<file path="src/rtl/memory_arbiter_if.sv">
// Bus bundle between the dcache/icache, the arbiter and the single-ported RAM.
//   dcache side : dREN, dWEN, daddr, dstore -> arbiter; dwait, dload <- arbiter
//   icache side : iREN, iaddr -> arbiter; iwait, iload <- arbiter
//   RAM side    : ramREN, ramWEN, ramaddr, ramstore <- arbiter; ramload, ramstate -> arbiter
// slave  : the arbiter's view (takes cache requests, drives the RAM).
// master : the environment's view (caches and RAM together).
interface memory_arbiter_if;
  // dcache
  logic        dREN;
  logic        dWEN;
  logic [31:0] daddr;
  logic [31:0] dstore;
  logic        dwait;
  logic [31:0] dload;
  // icache
  logic        iREN;
  logic [31:0] iaddr;
  logic        iwait;
  logic [31:0] iload;
  // RAM
  logic        ramREN;
  logic        ramWEN;
  logic [31:0] ramaddr;
  logic [31:0] ramstore;
  logic [31:0] ramload;
  logic [1:0]  ramstate;

  modport slave (
    input  dREN, dWEN, daddr, dstore, iREN, iaddr, ramload, ramstate,
    output dwait, dload, iwait, iload, ramREN, ramWEN, ramaddr, ramstore
  );

  modport master (
    output dREN, dWEN, daddr, dstore, iREN, iaddr, ramload, ramstate,
    input  dwait, dload, iwait, iload, ramREN, ramWEN, ramaddr, ramstore
  );
endinterface

</file>
<file path="src/rtl/memory_arbiter.sv">
// Arbitrates dcache and icache traffic onto one single-ported RAM.
// Data requests win; after STARVE_LIMIT data completions with an icache
// request pending, one instruction access is forced.
// Ports:
//   CLK  : clock, rising edge
//   nRST : asynchronous active-low reset
//   bus  : memory_arbiter_if.slave (cache requests in, RAM controls out)
// RAM controls and the wait handshakes are combinational from the owner
// state and ramstate, so completion is visible in the ACCESS cycle itself
// and a reset drops the enables without waiting for a clock.
// STARVE_LIMIT must be at least 1.
module memory_arbiter #(
  parameter int unsigned STARVE_LIMIT = 4
) (
  input logic             CLK,
  input logic             nRST,
  memory_arbiter_if.slave bus
);

  localparam int unsigned CNT_W = $clog2(STARVE_LIMIT + 1);
  localparam logic [CNT_W-1:0] CNT_MAX = CNT_W'(STARVE_LIMIT);
  localparam logic [1:0] RAM_ACCESS = 2'd2;

  typedef enum logic [1:0] {
    IDLE   = 2'd0,
    DGRANT = 2'd1,
    IGRANT = 2'd2
  } state_e;

  state_e           state_q, state_d;
  logic [CNT_W-1:0] starve_cnt_q, starve_cnt_d;
  logic [CNT_W-1:0] cnt_inc;
  logic             d_req;
  logic             ram_done;
  logic             starved;

  // Read data goes straight through to both caches.
  assign bus.dload = bus.ramload;
  assign bus.iload = bus.ramload;

  assign d_req    = bus.dREN | bus.dWEN;
  // BUSY, FREE and ERROR all mean "not done yet"; only ACCESS completes.
  assign ram_done = (bus.ramstate == RAM_ACCESS);
  assign starved  = (starve_cnt_q == CNT_MAX);
  assign cnt_inc  = starved ? CNT_MAX : starve_cnt_q + CNT_W'(1);

  // State and starvation counter registers.
  always_ff @(posedge CLK or negedge nRST) begin
    if (!nRST) begin
      state_q      <= IDLE;
      starve_cnt_q <= '0;
    end else begin
      state_q      <= state_d;
      starve_cnt_q <= starve_cnt_d;
    end
  end

  // Next-state, counter update and RAM/handshake outputs.
  always_comb begin
    state_d      = state_q;
    starve_cnt_d = starve_cnt_q;
    bus.ramREN   = 1'b0;
    bus.ramWEN   = 1'b0;
    bus.ramaddr  = bus.daddr;
    bus.ramstore = bus.dstore;
    bus.dwait    = 1'b1;
    bus.iwait    = 1'b1;

    unique case (state_q)
      IDLE: begin
        if (starved && bus.iREN) begin
          state_d = IGRANT;
        end else if (d_req) begin
          state_d = DGRANT;
        end else if (bus.iREN) begin
          state_d = IGRANT;
        end
      end

      DGRANT: begin
        if (d_req) begin
          // A simultaneous read and write request issues the write.
          bus.ramWEN = bus.dWEN;
          bus.ramREN = bus.dREN & ~bus.dWEN;
          bus.dwait  = ~ram_done;
          if (ram_done && bus.iREN) begin
            starve_cnt_d = cnt_inc;
            // Hand the next slot to the icache once it has waited long enough.
            if (cnt_inc == CNT_MAX) begin
              state_d = IGRANT;
            end
          end
        end else begin
          // Dropped request: an empty cycle, then re-arbitrate.
          state_d = bus.iREN ? IGRANT : IDLE;
        end
      end

      IGRANT: begin
        bus.ramaddr = bus.iaddr;
        if (bus.iREN) begin
          bus.ramREN = 1'b1;
          bus.iwait  = ~ram_done;
          if (ram_done) begin
            starve_cnt_d = '0;
            if (d_req) begin
              state_d = DGRANT;
            end
          end
        end else begin
          state_d = d_req ? DGRANT : IDLE;
        end
      end

      default: begin
        state_d = IDLE;
      end
    endcase

    // Nothing to protect when no fetch is pending.
    if (!bus.iREN) begin
      starve_cnt_d = '0;
    end
  end

endmodule

</file>
<file path="src/flat_wrapper.sv">
// flat-port wrapper written by rule: the top's interface ports become plain ports
module memory_arbiter_flat 
#(
  parameter int unsigned STARVE_LIMIT = 4
)
  (CLK, nRST, bus_dREN, bus_dWEN, bus_daddr, bus_dstore, bus_iREN, bus_iaddr, bus_ramload, bus_ramstate, bus_dwait, bus_dload, bus_iwait, bus_iload, bus_ramREN, bus_ramWEN, bus_ramaddr, bus_ramstore);
  memory_arbiter_if bus_i ();
  input logic CLK;
  input logic nRST;
  input wire logic [$bits(bus_i.dREN)-1:0] bus_dREN;
  input wire logic [$bits(bus_i.dWEN)-1:0] bus_dWEN;
  input wire logic [$bits(bus_i.daddr)-1:0] bus_daddr;
  input wire logic [$bits(bus_i.dstore)-1:0] bus_dstore;
  input wire logic [$bits(bus_i.iREN)-1:0] bus_iREN;
  input wire logic [$bits(bus_i.iaddr)-1:0] bus_iaddr;
  input wire logic [$bits(bus_i.ramload)-1:0] bus_ramload;
  input wire logic [$bits(bus_i.ramstate)-1:0] bus_ramstate;
  output wire logic [$bits(bus_i.dwait)-1:0] bus_dwait;
  output wire logic [$bits(bus_i.dload)-1:0] bus_dload;
  output wire logic [$bits(bus_i.iwait)-1:0] bus_iwait;
  output wire logic [$bits(bus_i.iload)-1:0] bus_iload;
  output wire logic [$bits(bus_i.ramREN)-1:0] bus_ramREN;
  output wire logic [$bits(bus_i.ramWEN)-1:0] bus_ramWEN;
  output wire logic [$bits(bus_i.ramaddr)-1:0] bus_ramaddr;
  output wire logic [$bits(bus_i.ramstore)-1:0] bus_ramstore;
  assign bus_i.dREN = bus_dREN;
  assign bus_i.dWEN = bus_dWEN;
  assign bus_i.daddr = bus_daddr;
  assign bus_i.dstore = bus_dstore;
  assign bus_i.iREN = bus_iREN;
  assign bus_i.iaddr = bus_iaddr;
  assign bus_i.ramload = bus_ramload;
  assign bus_i.ramstate = bus_ramstate;
  assign bus_dwait = bus_i.dwait;
  assign bus_dload = bus_i.dload;
  assign bus_iwait = bus_i.iwait;
  assign bus_iload = bus_i.iload;
  assign bus_ramREN = bus_i.ramREN;
  assign bus_ramWEN = bus_i.ramWEN;
  assign bus_ramaddr = bus_i.ramaddr;
  assign bus_ramstore = bus_i.ramstore;
  memory_arbiter #(.STARVE_LIMIT(STARVE_LIMIT)) u_core (.CLK(CLK), .nRST(nRST), .bus(bus_i));
endmodule
</file>
<file path="config.mk">
export PLATFORM = asap7
export DESIGN_NAME = memory_arbiter_flat
export DESIGN_NICKNAME = d
export VERILOG_FILES = /design/src/rtl/memory_arbiter_if.sv /design/src/rtl/memory_arbiter.sv /design/src/flat_wrapper.sv
export SDC_FILE = /design/constraint.sdc
export NUM_CORES = 1
export LEC_CHECK = 0
export ABC_AREA = 0
export ABC_CLOCK_PERIOD_IN_PS = 510
export BUFFER_PORTS_ARGS = -buffer_cell BUFx2_ASAP7_75t_R
export CORE_AREA = 1 1 9.1 9.3
export CORNER = TC
export CTS_CLUSTER_DIAMETER = 30
export DETAILED_ROUTE_END_ITERATION = 16
export DIE_AREA = 0 0 10.1 10.3
export PLACE_DENSITY = 0.89
export RECOVER_POWER = 50
export SYNTH_ARGS = -nofsm -noshare
export SYNTH_HDL_FRONTEND = slang
export SYNTH_SLANG_ARGS = --single-unit
</file>
<file path="constraint.sdc">
# times in ps, capacitances in fF
create_clock -name CLK -period 510 [get_ports CLK]
set_input_delay 102 -clock CLK [delete_from_list [all_inputs] [get_ports CLK]]
set_output_delay 102 -clock CLK [all_outputs]
set_load 5 [all_outputs]
</file>
[After elaboration in Yosys (flattened, before gate mapping)]
Index checks and enable logic that the tools add are counted.
Operators by class
  $add $sub $neg: 1
  equal/unequal tests: 13
  mux-type cells: 28
  bitwise logic cells: 4
  reductions and logical operators: 5
Operator list (count)
  32-bit 2-to-1 mux: 1
  2-bit 2-to-1 mux: 10
  3-bit 2-to-1 mux: 5
  3-bit by 2-bit inequality test with 1-bit output, second input constant: 4
  1-bit 2-to-1 mux: 9
  3-bit == test, second input constant: 2
  3-bit inequality test, second input constant: 2
  2-bit case mux with 3 select lines: 1
  3-bit case mux with 2 select lines: 1
  5-bit AND reduction: 1
  2-bit == test, second input constant: 2
  4-bit by 2-bit inequality test with 1-bit output, second input constant: 1
  4-bit AND reduction: 1
  3-bit by 1-bit adder with 3-bit output, second input constant: 1
  3-bit by 1-bit inequality test with 1-bit output, second input constant: 1
  2-bit by 1-bit == test with 1-bit output, second input constant: 1
  1-bit logical AND: 2
  2-bit logical NOT: 1
  1-bit inverter: 2
  1-bit case mux with 2 select lines: 1
  1-bit bitwise AND: 1
  1-bit bitwise OR: 1
Word-level totals
  register bits: 5
  input bits: 135
  output and inout bits: 132
  word-level logic and storage cells: 53

[Logic depth before layout (Yosys ltp)]
Gate-level depths: netlist of run 1.
  depth after elaboration: 7
  depth in mapped cells: 7
  depth with buffers taken out: 6

[Least setup slack after synthesis of run 1]
OpenSTA, ideal clock, no wires.
  path kind: reg-to-output
  start: register u_core.state_q[0]
  end: output port bus_ramaddr[0]
  arrival time: 198.2 ps
  required time: 408.0 ps
  slack: 209.8 ps
  stages on the path, launching flop included: 5
  buffers on the path: 2
  cells stage by stage: DFFASRHQNx1 > BUFx2 > NAND2x1 > BUFx2 > AO21x1
Between the ends
  longest elaborated chain between the ends: 2
Ends and longest elaborated chain
  start, declared: line memory_arbiter.sv:30  | state_e state_q, state_d;
  start signal, assigned: line memory_arbiter.sv:53  | state_q <= state_d;
  2-bit == test: line memory_arbiter.sv:69  | unique case (state_q)
  32-bit 2-to-1 mux: line memory_arbiter.sv:69
  end, declared: line flat_wrapper.sv:24  | output wire logic [$bits(bus_i.ramaddr)-1:0] bus_ramaddr;
Every way passes these cells.

[Worst setup path in the final report of run 1]
  start: register u_core.state_q[1]
  end: output port bus_ramaddr[31]
Same word-level chain as after synthesis.

==> flow_metrics.py, run 1 <==
metrics = {
    "pwr": {
        "pwr-share-seq_pct": 8.6,
        "internal-power_uw": 96.9,
        "p_leak_nw": 17.4,
        "combPwrFrac_pct": 85.7,
        "irDropWorstVdd_v": 0.00161,
        "power_switching_uw": 127,
        "cellPowerDensity_nw_per_um2": 10200,
        "p_clk_share_pct": 5.7,
        "swShare_pct": 56.8,
        "power_uw": 224,
    },
    "floorplan": {
        "die_area_um2": 104,
        "start_util_pct": 30.0,
        "die-width_um": 10.1,
        "fp-row-count": 30,
        "ios": 267,
        "die_height_um": 10.3,
        "fp.coreArea_um2": 65.2,
    },
    "cts": {
        "numCtsBuffers": 3,
        "cts_buffer_depth": 2,
        "clkTransAtPathRegs_ps": 13,
        "clock-root-buffer": "BUFx2",
        "htree_levels": 1,
        "cts.sinks": 5,
        "cts_setup_buffers": 0,
        "cts_resized": 0,
        "clock_latency_ps": 36,
        "ctsHoldBuffers": 0,
        "cts_tree": "done",
    },
    "grt": {
        "grt_pass1_vias": 1783,
        "m2_usage_pct": 10.8,
        "busiest_layer": "M2",
        "m4_usage_pct": 3.54,
        "grt_max_degree": 36,
        "grt_remaining_overflow": 0,
        "grt_pass1_wl_um": 825,
        "grt.m3_usage_pct": 9.83,
        "grt_usage_pct": 6.03,
    },
    "drt": {
        "finalWirelength_um": 546,
        "m2_length_um": 152,
        "dr_wl_m3_um": 197,
        "dr.pass1.iters": 2,
        "drc_errors": 0,
        "vias": 1870,
        "drt_iter0_drc": 70,
        "vias_per_cell": 6.34,
        "ant_nets": 0,
        "dr_wl_m4_um": 95,
        "wl_per_cell_um": 1.85,
    },
    "synth": {
        "yosys.area.top_type_share_pct": 39.5,
        "synth.area.top_cells": "BUFx2, AND3x1, AO21x1, DFFASRHQNx1, AND2x2",
        "synth_area_um2": 19.6,
        "synthCells": 225,
        "synth_seq_area_share_pct": 9.69,
        "ys_ff_latch": 5,
        "yosysUniqueCellTypes": 22,
        "postSynthAreaPerCell_um2": 0.0870,
        "yosysTopAreaCell": "BUFx2",
        "yosysWarnings": 1,
    },
    "outcome": {
        "status": "finished, final reports clean",
    },
    "sta": {
        "setup_violations": 0,
        "setup_tns_ps": 0,
        "fmax_ghz": 2.33,
        "finalClockSkew_ps": 2.28,
        "slew_headroom_pct": 60.6,
        "whs_ps": 58.1,
        "finalHoldViolCount": 0,
        "rsz0062_at_grt": "false",
        "layout_min_cycle_time_ps": 430,
        "finalCritPeriodShare_pct": 84.3,
        "drv_slew": 0,
        "worstMarginPinSlew_ps": 126,
    },
    "critical_path": {
        "path_max_fanout": 35,
        "path_class": "reg2out",
        "path_cells": "INVx2 -> NAND2x1 -> BUFx3 -> AO21x1 -> BUFx2",
        "required_ps": 408,
        "rr_startpoint": "u_core.state_q[1]",
        "r2r_cells": 7,
        "cp_slowest_cell": "DFFASRHQNx1",
        "critPathArrivalTime_ps": 328,
        "rrSetupSlack_ps": 167,
        "r2r-end": "u_core.starve_cnt_q[2]",
        "startpoint_type": "flop",
        "slowest_delay_ps": 85,
        "end_kind": "output port",
    },
    "final_layout": {
        "regArea_um2": 1.90,
        "drive_above_1_share_pct": 53.6,
        "final_net_count": 371,
        "area_delta_synth_final_pct": 11.9,
        "fillers": 350,
        "multi_input_area_um2": 9.35,
        "n_antenna_cell": 0,
        "final_core_util_pct": 33.6,
        "final_cell_area_um2": 21.9,
    },
    "min_path": {
        "hold_path_class": "in2async",
    },
    "place": {
        "hpwl_um": 464,
        "io_buffers": 106,
        "place_area_um2": 21.6,
        "routabilityCongestion": 0.490,
    },
    "run": {
        "cap_violations": 0,
    },
}
==> stage by stage <==
step / worst slack [ps] / cells
2_1_floorplan: 210 / 229
3_3_place_gp: 134 / 291
3_5_place_dp: 126 / 291
4_1_cts: 85.7 / 295
5_1_grt: 64.1 / 295
6_report: 79.9 / 295
==> cell families (layout without fill, tap and decap cells) <==
group	after synthesis	after routing	share of synthesized area [%]
buf+inv	116	122	42.3
simple gates	55	55	24.8
other cells	1	5	0.224
compound gates	48	48	23.0
flops	5	5	9.69
==> state kept, by name, indices dropped and copies added (netlist names) <==
signal / count
u_core.state_q: 2
u_core.starve_cnt_q: 3
==> cell usage after synthesis, drive strengths merged <==
cell type / n
INV: 9
AO32: 1
OA211: 2
OR3: 2
OAI22: 1
TIEHI: 1
AND3: 40
NAND2: 3
NOR2: 3
OAI21: 1
AND4: 1
OA21: 3
DFFASRHQN: 5
AND2: 5
BUF: 107
AOI22: 1
AO21: 39
OR4: 1
==> cell type report <==
type                       instances  area share, %
inverter                           9           1.86
sequential                         5           8.66
clock buffer                       4           1.33
tie                                5          0.999
tap                               60           7.99
multi-input combinational        103           42.7
timing repair buffer             109           36.5
==> worst max-delay path: cells and delay by family (launching register included) <==
family,cells,cell delay [ps]
buf+inv,3,129
simple gates,1,34
compound gates,1,28
flops,1,85
==> cell usage in the layout (no fill, tap or decap) <==
cell / count
OAI21x1: 1
AND4x1: 1
AND3x1: 39
OA21x2: 3
BUFx2: 110
INVx1: 8
OA211x2: 2
AO21x1: 38
OAI22x1: 1
AOI22x1: 1
DFFASRHQNx1: 5
AND2x2: 5
TIEHIx1: 5
AO32x1: 1
NOR2x1: 3
AO21x2: 1
AND3x2: 1
NAND2x1: 3
OR3x1: 2
BUFx3: 3
INVx2: 1
OR4x1: 1
==> power by group through the flow <==
stage | clock, mW | combinational (mW) | sequential (mW)
after global placement | 0 | 0.192 | 0.0195
after floorplan | 0 | 0.187 | 0.0149
after detailed placement | 0 | 0.194 | 0.0196
final | 0.0127 | 0.192 | 0.0194
after CTS | 0.0128 | 0.194 | 0.0194
after global routing | 0.0135 | 0.201 | 0.0199
==> worst max-delay path by stage <==
stage | startpoint | to | slack (ps) | cells after the start
6_report | u_core.state_q[1] | bus_ramaddr[31] | 80 | 5
2_1_floorplan | u_core.state_q[0] | bus_ramaddr[0] | 210 | 4
4_1_cts | u_core.state_q[1] | bus_ramaddr[31] | 86 | 5
5_1_grt | u_core.state_q[1] | bus_ramaddr[18] | 64 | 5
3_3_place_gp | u_core.state_q[1] | bus_ramaddr[31] | 134 | 5
3_5_place_dp | u_core.state_q[1] | bus_ramaddr[31] | 126 | 5
==> per-layer routing <==
metal  vias up  share of wire (%)
M1         672                  -
M2         821                 28
M3         155                 36
M4         168                 17
M5          54                 15
M6           0                3.5
M7           -                  0
Note: power is estimated with default switching activity, not from simulation.
==> inputs of run 2 (changes only) <==
Settings changed: ABC_AREA 0 to 1, ABC_CLOCK_PERIOD_IN_PS 510 to 400, CORE_AREA 1 1 9.1 9.3 to 1 1 9.4 9.6, DIE_AREA 0 0 10.1 10.3 to 0 0 10.4 10.6, PLACE_DENSITY 0.89 to 0.86.
Clock period 510 ps to 400 ps, I/O delays scaled along.
==> flow_metrics.py, run 2 <==
metrics = {
    "sta": {
        "whs_ps": 36.5,
        "fin_ws_ps": 26.9,
        "rsz0062_at_grt": "false",
        "finalClockSkew_ps": 1.49,
        "finalCritPeriodShare_pct": 93.3,
        "layout_min_cycle_time_ps": 373,
        "fmax_ghz": 2.68,
        "worstMarginPinSlew_ps": 95.8,
        "drv_slew": 0,
        "setup_violations": 0,
        "slew_headroom_pct": 70.1,
        "finalHoldViolCount": 0,
        "setup_tns_ps": 0,
    },
    "drt": {
        "finalWirelength_um": 547,
        "dr.pass1.iters": 4,
        "wl_per_cell_um": 1.76,
        "drc_errors": 0,
        "drt_iter0_drc": 40,
        "vias_per_cell": 6.09,
        "ant_nets": 0,
        "vias": 1888,
    },
    "pwr": {
        "power_uw": 312,
        "cellPowerDensity_nw_per_um2": 13300,
        "irDropWorstVdd_v": 0.00214,
        "p_leak_nw": 18.0,
    },
    "grt": {
        "grt_usage_pct": 5.74,
        "grt_pass1_wl_um": 831,
        "grt_remaining_overflow": 0,
        "grt_max_degree": 35,
        "grt_pass1_vias": 1756,
    },
    "synth": {
        "yosysWarnings": 1,
        "ys_ff_latch": 5,
        "yosysUniqueCellTypes": 23,
        "synth_seq_area_share_pct": 8.91,
        "async_flop_share_pct": 100,
        "synth_common_cells": "BUFx2, AND3x1, AO21x1",
        "ys.flop_type": "DFFASRHQNx1",
        "postSynthAreaPerCell_um2": 0.0886,
        "synthCells": 240,
        "yosysTopAreaCell": "BUFx2",
        "yosysMostFrequentCell": "BUFx2",
        "synth.area.top_cells": "BUFx2, AND3x1, AO21x1, DFFASRHQNx1, NAND2x1",
        "synth_area_um2": 21.3,
        "yosys.area.top_type_share_pct": 36.3,
    },
    "critical_path": {
        "rrSetupSlack_ps": 122,
        "path_cells": "NOR2x2 -> INVx1 -> BUFx3 -> AO21x1 -> BUFx2",
        "critical_path_depth": 5,
        "required_ps": 320,
        "path_class": "reg2out",
        "end_kind": "output port",
        "slowest_delay_ps": 91,
        "r2r_cells": 7,
        "r2r-end": "u_core.starve_cnt_q[2]",
        "critPathArrivalTime_ps": 293,
        "rr_startpoint": "u_core.state_q[1]",
        "startpoint_type": "flop",
        "critPathTopFamily": "flip-flops",
        "crit_start": "u_core.state_q[1]",
        "cp-endpoint": "bus_ramaddr[4]",
        "cp_slowest_cell": "DFFASRHQNx1",
        "path_max_fanout": 32,
        "worst-path-buf-inv": 3,
    },
    "final_layout": {
        "n_antenna_cell": 0,
        "area_delta_synth_final_pct": 10.1,
        "drive_above_1_share_pct": 49.6,
        "largest_reg_flops": 3,
        "fillers": 359,
        "mostFrequentLayoutCells": "BUFx2, AND3x1, AO21x1",
        "final_cell_area_um2": 23.4,
        "final_core_util_pct": 33.4,
        "largestRegisters": "u_core.starve_cnt_q (3), u_core.state_q (2)",
        "regMostFlops": "u_core.starve_cnt_q",
        "final_common_cell": "BUFx2",
        "final_net_count": 384,
        "final_cells": 310,
    },
    "floorplan": {
        "die_height_um": 10.6,
        "fp.coreArea_um2": 70.1,
        "die-width_um": 10.4,
        "start_util_pct": 30.4,
        "ios": 267,
        "fp-row-count": 31,
        "die_area_um2": 110,
    },
    "run": {
        "cap_violations": 0,
    },
    "cts": {
        "cts.sinks": 5,
        "htree_levels": 1,
        "cts_tree": "done",
        "clkTransAtPathRegs_ps": 13,
        "cts_resized": 0,
        "numCtsBuffers": 3,
        "clock-root-buffer": "BUFx2",
        "ctsHoldBuffers": 0,
        "cts_buffer_depth": 2,
        "cts_setup_buffers": 0,
        "clock_latency_ps": 36,
    },
    "place": {
        "place_inst": 306,
        "dpl_worst_slack_ps": 70.8,
        "io_buffers": 106,
        "hpwl_um": 460,
        "place_area_um2": 23.1,
        "routabilityCongestion": 0.528,
    },
    "min_path": {
        "hold_path_class": "in2async",
    },
    "outcome": {
        "status": "finished, final reports clean",
    },
}
run 2: cells by family (layout without fill, tap and decap cells):
kind of cell / after synthesis / in the layout / synth area share [%]
AND/OR/NAND/NOR: 64 / 64 / 28.1
XOR/XNOR: 1 / 1 / 0.754
AO/OA/AOI/OAI: 46 / 46 / 20.8
buffers and inverters: 123 / 127 / 41.3
other: 1 / 5 / 0.206
flip-flops: 5 / 5 / 8.91
run 2: how the worst min path moves through the flow:
stage / startpoint / to / cells after the start
2_1_floorplan: nRST / u_core.starve_cnt_q[0] / 0
3_3_place_gp: u_core.starve_cnt_q[2] / u_core.starve_cnt_q[2] / 1
3_5_place_dp: u_core.starve_cnt_q[2] / u_core.starve_cnt_q[2] / 1
4_1_cts: nRST / u_core.starve_cnt_q[0] / 1
5_1_grt: nRST / u_core.starve_cnt_q[2] / 1
6_report: nRST / u_core.starve_cnt_q[0] / 1
run 2: layout make-up:
| cell class | count | area, um2 | share of cell area [%] |
|---|---|---|---|
| Clock buffer | 4 | 0.292 | 1.24 |
| Inverter | 15 | 0.758 | 3.24 |
| Multi-Input combinational cell | 111 | 10.6 | 45.1 |
| Sequential cell | 5 | 1.90 | 8.09 |
| Tap cell | 62 | 1.81 | 7.72 |
| Tie cell | 5 | 0.219 | 0.933 |
| Timing Repair Buffer | 108 | 7.90 | 33.7 |
run 2: power breakdown:
part	internal (mW)	switching, mW
clock	0.0100	0.00662
sequential	0.0217	0.0116
combinational	0.0989	0.164
run 2: routing by layer:
| metal | global-route usage [%] | wire [um] | vias up |
|---|---|---|---|
| M7 | 0 | 0 | - |
| M6 | 1.16 | 8 | 0 |
| M5 | 5.43 | 88 | 47 |
| M4 | 2.79 | 93 | 165 |
| M3 | 8.90 | 192 | 163 |
| M2 | 11.1 | 163 | 821 |
| M1 | - | - | 692 |
==> inputs of run 3 (changes only) <==
==> constraint.sdc (replaced) <==
# times in ps, capacitances in fF
create_clock -name CLK -period 400 [get_ports CLK]
set_input_delay 20 -clock CLK [delete_from_list [all_inputs] [get_ports CLK]]
set_output_delay 20 -clock CLK [all_outputs]
set_load 5 [all_outputs]
==> flow_metrics.py, run 3 (synthesis gave the netlist of run 2 again) <==
metrics = {
    "floorplan": {
        "fp.coreArea_um2": 70.1,
        "ios": 267,
        "fp-row-count": 31,
        "start_util_pct": 30.4,
        "die_area_um2": 110,
        "die_height_um": 10.6,
        "die-width_um": 10.4,
    },
    "cts": {
        "cts_tree": "done",
        "cts.sinks": 5,
        "clkTransAtPathRegs_ps": 11,
        "clock-root-buffer": "BUFx2",
        "cts_buffer_depth": 2,
        "clock_latency_ps": 36,
        "numCtsBuffers": 3,
        "htree_levels": 1,
    },
    "sta": {
        "whs_ps": 7.51,
        "slew_headroom_pct": 74.3,
        "layout_min_cycle_time_ps": 310,
        "worstMarginPinSlew_ps": 82.3,
        "finalCritPeriodShare_pct": 77.5,
        "drv_slew": 0,
        "fmax_ghz": 3.23,
        "finalHoldViolCount": 0,
        "rsz0062_at_grt": "false",
        "setup_tns_ps": 0,
        "finalClockSkew_ps": 1.43,
        "setup_violations": 0,
    },
    "pwr": {
        "p_leak_nw": 18.2,
        "irDropWorstVdd_v": 0.00214,
        "cellPowerDensity_nw_per_um2": 13200,
    },
    "critical_path": {
        "end_kind": "output port",
        "critPathArrivalTime_ps": 290,
        "slowest_delay_ps": 90,
        "path_max_fanout": 32,
        "critPathTopFamily": "flip-flops",
        "startpoint_type": "flop",
        "required_ps": 380,
        "path_cells": "NOR2x2 -> INVx1 -> BUFx3 -> AO21x1 -> BUFx2",
        "worst-path-buf-inv": 3,
        "cp_slowest_cell": "DFFASRHQNx1",
        "path_class": "reg2out",
    },
    "final_layout": {
        "final_common_cell": "BUFx2",
        "largestRegisters": "u_core.starve_cnt_q (3), u_core.state_q (2)",
        "area_delta_synth_final_pct": 10.8,
        "n_antenna_cell": 0,
        "mostFrequentLayoutCells": "BUFx2, AND3x1, AO21x1",
        "drive_above_1_share_pct": 50.0,
        "regMostFlops": "u_core.starve_cnt_q",
        "final_net_count": 386,
        "final_cells": 312,
        "largest_reg_flops": 3,
    },
    "grt": {
        "grt_pass1_vias": 1829,
        "grt_remaining_overflow": 0,
        "grt_usage_pct": 5.56,
        "grt_max_degree": 35,
        "grt_pass1_wl_um": 808,
    },
    "drt": {
        "vias_per_cell": 5.97,
        "dr_wl_m4_um": 89,
        "dr.pass1.iters": 4,
        "ant_nets": 0,
        "drc_errors": 0,
        "wl_per_cell_um": 1.70,
        "vias": 1863,
        "drt_iter0_drc": 30,
        "dr_wl_m3_um": 179,
        "finalWirelength_um": 529,
        "m2_length_um": 161,
    },
    "place": {
        "hpwl_um": 458,
        "place_inst": 306,
        "io_buffers": 106,
        "routabilityCongestion": 0.513,
    },
    "run": {
        "cap_violations": 0,
    },
    "outcome": {
        "status": "finished, final reports clean",
    },
    "min_path": {
        "hold_path_class": "in2async",
    },
}
==> run 3: cell count changes in the layout (fill, tap and decap cells not counted) <==
| cell | delta |
|---|---|
| BUFx2 | +2 |
==> run 3: path summary, 6_finish.rpt <==
path	slack, ps	end	from	cells after the start
max in group asynchronous	377	u_core.starve_cnt_q[0]	nRST	3
min in group CLK	31	u_core.state_q[0]	bus_iREN	4
worst min-delay path	8	u_core.starve_cnt_q[2]	nRST	3
worst max register to register	128	u_core.starve_cnt_q[1]	u_core.state_q[1]	7
worst max-delay path	90	bus_ramaddr[12]	u_core.state_q[1]	5
worst min register to register	64	u_core.starve_cnt_q[2]	u_core.starve_cnt_q[2]	1
==> run 3: layer usage <==
metal | vias to the layer above | part of all wire, % | track usage (%)
M1 | 696 | - | -
M3 | 159 | 34 | 8.59
M7 | - | 0 | 0
M5 | 44 | 17 | 5.66
M2 | 800 | 30 | 10.0
M6 | 0 | 1.5 | 1.16
M4 | 164 | 17 | 3.16
==> run 3: layout make-up <==
type / instances / area, um2
tie cells: 5 / 0.219
well taps: 62 / 1.81
clock buffers: 4 / 0.292
flip-flops and latches: 5 / 1.90
inverters: 15 / 0.758
multi-input cells: 111 / 10.6
fillers: 372 / 46.5
repair buffers: 110 / 8.05
==> run 3: timing repair <==
action | CTS | global route
hold buffers | 2 | 0
setup buffers | 0 | 0
resized for setup | 0 | 0
hold endpoints to repair | 5 | 0
==> run 3: through the flow <==
step	total power, mW	setup slack, ps	utilization (%)	instance area [um2]
2_1_floorplan	0.288	160	-	21.4
3_3_place_gp	0.293	128	33.0	23.1
3_5_place_dp	0.296	124	33.0	23.1
4_1_cts	0.312	92.4	33.7	23.6
5_1_grt	0.323	80.9	33.7	23.6
6_report	0.311	90.1	33.7	23.6
==> run 3: report_power, final <==
group / leakage, nW / internal, mW / switching, mW
Sequential: 0.806 / 0.0217 / 0.0135
Clock: 0.273 / 0.00998 / 0.00577
Combinational: 17.1 / 0.0991 / 0.161
==> run 3: worst register-to-register path: stages, from the launching register on <==
cell	delay, ps
DFFASRHQNx1	91
INVx5	45
NOR2x2	28
NAND2x2	21
NOR2x1	15
OR2x2	36
NAND2x1	19
OAI21x1	12
